$ cat config.mk
export PLATFORM = asap7
export DESIGN_NAME = sd_dac
export DESIGN_NICKNAME = d
export VERILOG_FILES = /design/src/rtl/sd_dac.sv
export SDC_FILE = /design/constraint.sdc
export NUM_CORES = 1
export LEC_CHECK = 0
export ABC_AREA = 1
export CAP_MARGIN = 15
export CORE_ASPECT_RATIO = 2
export CORE_MARGIN = 1.2
export CORE_UTILIZATION = 40
export CORNER = TC
export DETAILED_ROUTE_END_ITERATION = 7
export DONT_BUFFER_PORTS = 1
export PLACE_DENSITY = 0.66
export SYNTH_ARGS = -nofsm -noshare
export SYNTH_HDL_FRONTEND = slang
export SYNTH_SLANG_ARGS = --single-unit
$ cat constraint.sdc
# times in ps, capacitances in fF
create_clock -name clk -period 340 [get_ports clk]
set_input_delay 68 -clock clk [delete_from_list [all_inputs] [get_ports clk]]
set_output_delay 68 -clock clk [all_outputs]
set_load 1 [all_outputs]
$ cat src/rtl/sd_dac.sv
// First-order sigma-delta DAC with a one-word holding register and a fixed update period.
// Optional LFSR dither on the accumulator carry-in is enabled by defining SD_DAC_DITHER_EN.
module sd_dac #(
  parameter int unsigned DAC_WIDTH   = 8,
  parameter int unsigned UPDATE_BITS = 10
) (
  input  logic                 clk,
  input  logic                 rst_n,
  input  logic [DAC_WIDTH-1:0] digital_in,
  input  logic                 sample_valid,
  output logic                 sample_ready,
  output logic                 analog_out,
  output logic                 code_update,
  output logic                 underrun
);

  localparam int unsigned SUM_W = DAC_WIDTH + 1;

  logic [UPDATE_BITS-1:0] counter;
  logic [DAC_WIDTH-1:0]   hold_reg;
  logic                   hold_full;
  logic [DAC_WIDTH-1:0]   active_code;
  logic [DAC_WIDTH-1:0]   acc;
  logic [SUM_W-1:0]       sum;
  logic                   period_end;
  logic                   accept;
  logic                   carry_in;

  assign period_end   = &counter;
  assign sample_ready = ~hold_full;
  assign accept       = sample_valid & ~hold_full;

`ifdef SD_DAC_DITHER_EN
  logic [15:0] lfsr;
  logic        lfsr_fb;

  // Fibonacci LFSR, taps 16,14,13,11
  assign lfsr_fb = lfsr[15] ^ lfsr[13] ^ lfsr[12] ^ lfsr[10];

  always_ff @(posedge clk or negedge rst_n) begin
    if (!rst_n) lfsr <= 16'hACE1;
    else        lfsr <= {lfsr[14:0], lfsr_fb};
  end

  assign carry_in = lfsr[0];
`else
  assign carry_in = 1'b0;
`endif

  assign sum = SUM_W'(acc) + SUM_W'(active_code) + SUM_W'(carry_in);

  // Update period counter
  always_ff @(posedge clk or negedge rst_n) begin
    if (!rst_n) counter <= '0;
    else        counter <= counter + UPDATE_BITS'(1);
  end

  // Holding register and transfer to the active code at period end
  always_ff @(posedge clk or negedge rst_n) begin
    if (!rst_n) begin
      hold_reg    <= '0;
      hold_full   <= 1'b0;
      active_code <= '0;
      code_update <= 1'b0;
      underrun    <= 1'b0;
    end else begin
      code_update <= 1'b0;
      underrun    <= 1'b0;
      if (period_end && hold_full) begin
        active_code <= hold_reg;
        hold_full   <= 1'b0;
        code_update <= 1'b1;
      end else begin
        if (period_end) underrun <= 1'b1;
        if (accept) begin
          hold_reg  <= digital_in;
          hold_full <= 1'b1;
        end
      end
    end
  end

  // Modulator; accumulator is never cleared on a code change
  always_ff @(posedge clk or negedge rst_n) begin
    if (!rst_n) begin
      acc        <= '0;
      analog_out <= 1'b0;
    end else begin
      acc        <= sum[DAC_WIDTH-1:0];
      analog_out <= sum[DAC_WIDTH];
    end
  end

endmodule

==> flow_summary.ini, run 1 <==
[clocking]
htreeDepth = 2
cts_resized = 0
cts_root_buf = BUFx4
cts_num_sinks = 38
path_clk_slew_ps = 22
ctsHoldBuffers = 1
cts_buffer_depth = 2
numCtsBuffers = 5
clk_latency_ps = 56
cts_setup_buffers = 0
cts_tree = built

[global_routing]
grt_pass1_wl_um = 676
grt_max_degree = 39
gr-total-overflow = 0
grt.total_usage = 0.0445
grt_pass1_vias = 1530

[timing]
timing.fmax_mhz = 3530
worstMarginPinSlew_ps = 167
tns_ps = 0
rsz0062_at_grt = false
hold_violations = 0
whs_ps = 13.1
setup_ws_ps = 57.0
slew_violations = 0
period_minus_slack_ps = 283
period_share = 0.832
skew_ps = 3.50
relSlewSlack = 0.478
setup_viol = 0

[floorplanning]
core_um2 = 71.9
fp.dieArea_um2 = 124
start_util = 0.414
die_y_um = 14.6
ios = 15
fp-row-count = 44
chipWidth_um = 8.50

[cells_and_area]
top_register = counter
drive_gt1_frac = 0.241
diodes = 0
syn_to_final_growth_pct = 16.9
largest_register_ffs = 10
nNetsFinal = 239
finish.instance_area_um2 = 34.8

[power]
power.total_mw = 0.235
leakagePower_nw = 22.9
ir_drop_uv = 1900
powerDensity_mw_per_mm2 = 6760

[synthesis]
async_reset_ff_frac = 1.00
yosys_warnings = 1
synth_compound_area_frac = 0.106
synthAdderAreaFrac = 0.0157
netlist.area_leader.share = 0.484
synth_comb_area_leader = simple AND/OR/NAND/NOR gates
synth.area.top_cells = DFFASRHQNx1 (48%), XOR2x2 (8.1%), NOR2x1 (6.5%)
synth_largest_area_cell = DFFASRHQNx1
synth_xor_area_frac = 0.0970
syn-mean-instance-area_um2 = 0.162
syn-cell-area_um2 = 29.8
yosysMostFrequentCell = DFFASRHQNx1
syn_inst = 184
synth_flop_cell = DFFASRHQNx1
synthDistinctLibCells = 26
synth-simple-area-share = 0.243
ys_seq_area_frac = 0.484
yosys-top-cells-count = DFFASRHQNx1 (38), INVx1 (27), NOR2x1 (22), XOR2x2 (15), AOI21x1 (12)
ys_ff_latch = 38

[critical_path]
required_ps = 378
crit_arrival_ps = 321
rr_worst_depth = 6
cp_max_fo = 11
path_class = reg2reg
start_kind = flip-flop
crit_path_end_kind = flip-flop

[drt]
drtPass1Iterations = 2
routed_wl_um = 378
drc = 0
wl_m3_um = 223
drt_iter0_markers = 7
m4_length_um = 19
routed_via_density = 4.73
vias = 1495
postRouteAntennaNets = 0
post_drt_wl_per_cell_um = 1.20
wl_m2_um = 116

[hold_path]
min_path_cells = 1
hp-class = in2reg

[status]
outcome = finished, final reports clean

[placement]
place_area_um2 = 33.7
dp_hpwl_um = 291
port_buffers = 0
gp_congestion = 0.479
place_ws_ps = 55.3

[job]
max-cap-violations = 0
routing by layer:
layer / share of wire / GRT usage / vias to the layer above
M7: 0 / 0 / -
M6: 0 / 0 / 0
M5: 0.050 / 0.0259 / 0
M4: 0.050 / 0.0155 / 15
M3: 0.59 / 0.100 / 42
M2: 0.31 / 0.0733 / 832
M1: - / - / 606
worst max-delay path, cell delays in order (launching register included):
cell,delay (ps)
DFFASRHQNx1,75
NOR2x2,21
NAND2x2,24
NOR3x2,18
NAND3x1,69
NOR3x1,41
NOR2x2,13
power by group:
| group | switching [mW] | internal (mW) |
|---|---|---|
| sequential | 0.00773 | 0.100 |
| clock | 0.0420 | 0.0515 |
| combinational | 0.0203 | 0.0131 |
| total | 0.0700 | 0.165 |
final timing paths:
path / to / startpoint / slack [ps]
worst max-delay path: active_code[2] / counter[2] / 57
worst min-delay path: hold_reg[0] / digital_in[0] / 13
worst max register to register: active_code[2] / counter[2] / 57
worst min register to register: counter[0] / counter[0] / 57
max in group asynchronous: hold_reg[4] / rst_n / 266
min in group asynchronous: counter[3] / rst_n / 37
kinds of logic (layout without fill, tap and decap cells):
group / count (synthesis) / in the layout
AOI/OAI and AO/OA: 30 / 30
and+or+nand+nor: 62 / 62
other: 1 / 38
DFF: 38 / 38
buffers and inverters: 32 / 39
adders and majority gates: 3 / 3
xor gates and xnor gates: 18 / 18
layout make-up:
type | instances | area, um^2
fillers | 363 | 37.1
flip-flops and latches | 38 | 14.4
multi-input cells | 113 | 13.7
well taps | 88 | 2.57
tie cells | 38 | 1.66
inverters | 29 | 1.30
clock buffers | 8 | 0.962
repair buffers | 2 | 0.160
per-stage QoR:
step,cells,utilization
floorplan,221,-
global placement,307,0.470
detailed placement,307,0.470
CTS,316,0.484
global route,316,0.484
finish,316,0.484
placed cells by master (no fill, tap or decap), drive strengths merged:
master     count
AO21          10
BUF           10
DFFASRHQN     38
AND2           3
OR2            2
XOR2          15
FA             1
OR3            1
INV           29
OA21           4
NAND3          2
NAND2         12
NOR2          33
NOR3           9
XNOR2          3
OAI21          4
AOI21         12
TIEHI         38
MAJ            2
(Power assumes the default switching activity.)
==> run 2, diff against run 1 <==
==> constraint.sdc (replaced) <==
# times in ps, capacitances in fF
create_clock -name clk -period 280 [get_ports clk]
set_input_delay 56 -clock clk [delete_from_list [all_inputs] [get_ports clk]]
set_output_delay 56 -clock clk [all_outputs]
set_load 1 [all_outputs]
==> flow_summary.ini, run 2 (synthesized netlist as in run 1, its figures left out) <==
[drt]
postRouteAntennaNets = 0
routed_via_density = 4.67
drtPass1Iterations = 3
drc = 0
vias = 1510
drt_iter0_markers = 34
post_drt_wl_per_cell_um = 1.20
routed_wl_um = 389

[placement]
place_ws_ps = 26.5
port_buffers = 0
place_inst = 308
place_area_um2 = 33.8
gp_congestion = 0.479
dp_hpwl_um = 296

[floorplanning]
start_util = 0.414
die_y_um = 14.6
chipWidth_um = 8.50
fp-row-count = 44
core_um2 = 71.9
ios = 15
fp.dieArea_um2 = 124

[power]
ir_drop_uv = 1910
powerDensity_mw_per_mm2 = 7590
leakagePower_nw = 23.2

[timing]
worstMarginPinSlew_ps = 172
whs_ps = 2.72
setup_ws_ps = 25.1
tns_ps = 0
slew_violations = 0
skew_ps = 4.35
setup_viol = 0
period_share = 0.910
rsz0062_at_grt = false
hold_violations = 0
relSlewSlack = 0.464
period_minus_slack_ps = 255
timing.fmax_mhz = 3920

[cells_and_area]
diodes = 0
syn_to_final_growth_pct = 17.9
top_register = counter
drive_gt1_frac = 0.264
layout_common_cells = DFFASRHQNx1 (38), TIEHIx1 (38), INVx1 (27)
finalNonFillerCells = 323
finish.instance_area_um2 = 35.1
largest_register_ffs = 10
nNetsFinal = 246

[job]
max-cap-violations = 0

[critical_path]
crit_arrival_ps = 294
rrSetupSlack_ps = 25
crit_path_end_kind = flip-flop
path_class = reg2reg
cp_max_fo = 11
start_kind = flip-flop
required_ps = 319

[clocking]
cts_tree = built
cts_buffer_depth = 2
cts_num_sinks = 38
path_clk_slew_ps = 25
cts_resized = 0
htreeDepth = 2
clk_latency_ps = 57
cts_root_buf = BUFx4
numCtsBuffers = 5

[status]
outcome = finished, final reports clean

[global_routing]
grt.total_usage = 0.0456
gr-total-overflow = 0
grt_pass1_wl_um = 698
grt_pass1_vias = 1608
grt_max_degree = 39

[hold_path]
hp-class = in2reg
==> run 2: cell types whose count changed in the layout (fill, tap and decap cells not counted) <==
cell    before  now
BUFx2        2    8
BUFx8        1    0
INVx3        0    1
BUFx3        1    2
INVx4        0    1
BUFx10       1    0
==> run 2: power by group <==
| part | switching (mW) | total (mW) | internal, mW |
|---|---|---|---|
| Clock | 0.0540 | 0.0930 | 0.0390 |
| Combinational | 0.0247 | 0.0417 | 0.0170 |
| Sequential | 0.00992 | 0.132 | 0.122 |
| Total | 0.0886 | 0.266 | 0.178 |
==> run 2: worst max-delay path, cell delays in order (launching register included) <==
cell and delay, ps:
DFFASRHQNx1 76, NOR2x2 21, NAND2x2 24, NOR3x2 18, NAND3x1 15, BUFx3 37
NOR3x1 26, NOR2x2 13
==> run 2: area by class of cell <==
type / count / area [um^2]
fill: 378 / 36.8
multi-input combinational: 113 / 13.7
inverter: 29 / 1.30
timing repair buffer: 9 / 0.685
tap: 88 / 2.57
sequential: 38 / 14.4
tie: 38 / 1.66
clock inverter: 2 / 0.160
clock buffer: 6 / 0.583
==> run 2: path summary, 6_finish.rpt <==
check / startpoint / endpoint / cells past startpoint
worst max-delay path: counter[2] / active_code[4] / 7
worst min-delay path: digital_in[5] / hold_reg[5] / 1
worst max register to register: counter[2] / active_code[4] / 7
worst min register to register: counter[0] / counter[0] / 0
max in group asynchronous: rst_n / hold_reg[3] / 1
min in group asynchronous: rst_n / counter[5] / 1
==> run 2: per-stage QoR <==
step           power [mW]   util
2_1_floorplan       0.169      -
3_3_place_gp        0.171  0.471
3_5_place_dp        0.172  0.471
4_1_cts             0.268  0.484
5_1_grt             0.277  0.488
6_report            0.266  0.488
==> run 2: routing by layer <==
layer	vias to the layer above	wire, um	GRT usage
M7	-	0	0
M6	0	0	0
M5	0	19	0.0259
M4	13	19	0.0131
M3	42	229	0.104
M2	835	122	0.0764
M1	620	-	-
==> run 2: timing repair <==
action / in CTS / in global routing
hold buffers: 3 / 4
endpoints found under the hold margin: 40 / 4
setup buffers: 0 / 0
==> run 3, diff against run 2 <==
--- a/config.mk
+++ b/config.mk
@@ -13,7 +13,7 @@
 export CORNER = TC
 export DETAILED_ROUTE_END_ITERATION = 7
 export DONT_BUFFER_PORTS = 1
-export PLACE_DENSITY = 0.66
+export PLACE_DENSITY_LB_ADDON = 0.12
 export SYNTH_ARGS = -nofsm -noshare
 export SYNTH_HDL_FRONTEND = slang
 export SYNTH_SLANG_ARGS = --single-unit
==> flow_summary.ini, run 3 (synthesized netlist as in run 1, its figures left out) <==
[cells_and_area]
nNetsFinal = 248
seqCellArea_um2 = 14.4
drive_gt1_frac = 0.270
syn_to_final_growth_pct = 18.4
fillers = 397
layout_common_cells = DFFASRHQNx1 (38), TIEHIx1 (38), INVx1 (27)
utilization = 0.490
multi_input_area_um2 = 13.7
top_register = counter
diodes = 0
largest_register_ffs = 10

[floorplanning]
fp-row-count = 44
start_util = 0.414
fp.dieArea_um2 = 124
die_y_um = 14.6
core_um2 = 71.9
ios = 15
chipWidth_um = 8.50

[job]
max-cap-violations = 0

[power]
powerDensity_mw_per_mm2 = 7640
comb_power_share = 0.158
p_clk_frac = 0.357
ir_drop_uv = 2500
seq_power_share = 0.485
internal_power_mw = 0.176
swShare = 0.345
leakagePower_nw = 23.3
p_switching_mw = 0.0929

[clocking]
cts_buffer_depth = 2
cts_setup_buffers = 0
clk_latency_ps = 57
cts_resized = 0
ctsHoldBuffers = 9
cts_root_buf = BUFx4
numCtsBuffers = 5
path_clk_slew_ps = 26
cts_num_sinks = 38
htreeDepth = 2
cts_tree = built

[critical_path]
cp_max_fo = 11
cp_slowest_stage_delay_ps = 75
worst_path_most_repeated_cell = NOR2x2
crit_arrival_ps = 290
worst-path-buf-inv = 1
worst_path_max_delay_cell = DFFASRHQNx1
path_cells = NOR2x2 > NAND2x2 > NOR3x2 > NAND3x1 > BUFx3 > NOR3x1 > NOR2x2
path_class = reg2reg
start_kind = flip-flop
required_ps = 320
crit_path_end_kind = flip-flop
critical-path-top-delay-family = simple AND/OR/NAND/NOR gates

[drt]
drtPass1Iterations = 3
routed_via_density = 4.79
post_drt_wl_per_cell_um = 1.18
drc = 0
postRouteAntennaNets = 0
vias = 1557
routed_wl_um = 383
drt_iter0_markers = 10

[timing]
worstMarginPinSlew_ps = 170
setup_viol = 0
hold_violations = 0
timing.fmax_mhz = 4010
rsz0062_at_grt = false
period_share = 0.890
relSlewSlack = 0.470
slew_violations = 0
skew_ps = 3.93
period_minus_slack_ps = 249
tns_ps = 0

[placement]
gp_congestion = 0.481
dp_hpwl_um = 290
port_buffers = 0

[global_routing]
grt.total_usage = 0.0451
gr-total-overflow = 0
grt_max_degree = 39
grt_pass1_wl_um = 687
grt_pass1_vias = 1556

[status]
outcome = finished, final reports clean

[hold_path]
hp-class = in2reg
-- run 3: layout make-up --
cell class / count / area share
well taps: 88 / 0.0728
clock buffers: 5 / 0.0145
flip-flops and latches: 38 / 0.409
clock inverters: 3 / 0.00703
tie cells: 38 / 0.0472
multi-input cells: 113 / 0.389
inverters: 29 / 0.0368
repair buffers: 11 / 0.0236
-- run 3: worst paths after layout --
| check | from | end | slack (ps) | cells past startpoint |
|---|---|---|---|---|
| max reg2reg | counter[2] | active_code[6] | 31 | 7 |
| min reg2reg | counter[0] | counter[0] | 58 | 0 |
| max | counter[2] | active_code[6] | 31 | 7 |
| min in group asynchronous | rst_n | analog_out | 24 | 1 |
| max in group asynchronous | rst_n | active_code[4] | 216 | 1 |
| min | digital_in[2] | hold_reg[2] | 15 | 2 |
-- run 3: routing by layer --
layer,part of all wire,GRT usage,routed length (um)
M6,0,0,0
M7,0,0,0
M4,0.065,0.0183,25
M2,0.33,0.0845,128
M3,0.56,0.0961,215
M5,0.037,0.0205,14
-- run 3: through the flow --
step | instance area [um^2] | power [mW] | setup slack (ps) | cells | hold slack [ps]
final | 35.2 | 0.269 | 30.7 | 325 | 15.3
after global placement | 33.8 | 0.171 | 32.9 | 308 | 36.0
after CTS | 35.2 | 0.273 | 29.7 | 325 | 14.2
after floorplan | 31.4 | 0.169 | 45.3 | 221 | 34.8
after global routing | 35.2 | 0.281 | 21.6 | 325 | 12.4
after detailed placement | 33.8 | 0.172 | 31.0 | 308 | 35.9
-- run 3: power groups by stage --
stage	Sequential, mW	Combinational, mW	Clock [mW]
final	0.131	0.0425	0.0960
after global routing	0.131	0.0455	0.104
after CTS	0.131	0.0429	0.0995
after detailed placement	0.134	0.0375	0
after global placement	0.134	0.0373	0
after floorplan	0.133	0.0357	0
-- run 3: worst reg2reg max path: stages (launching register included) --
cell         delay (ps)
DFFASRHQNx1          75
NOR2x2               22
NAND2x2              24
NOR3x2               18
NAND3x1              16
BUFx3                38
NOR3x1               29
NOR2x2               12
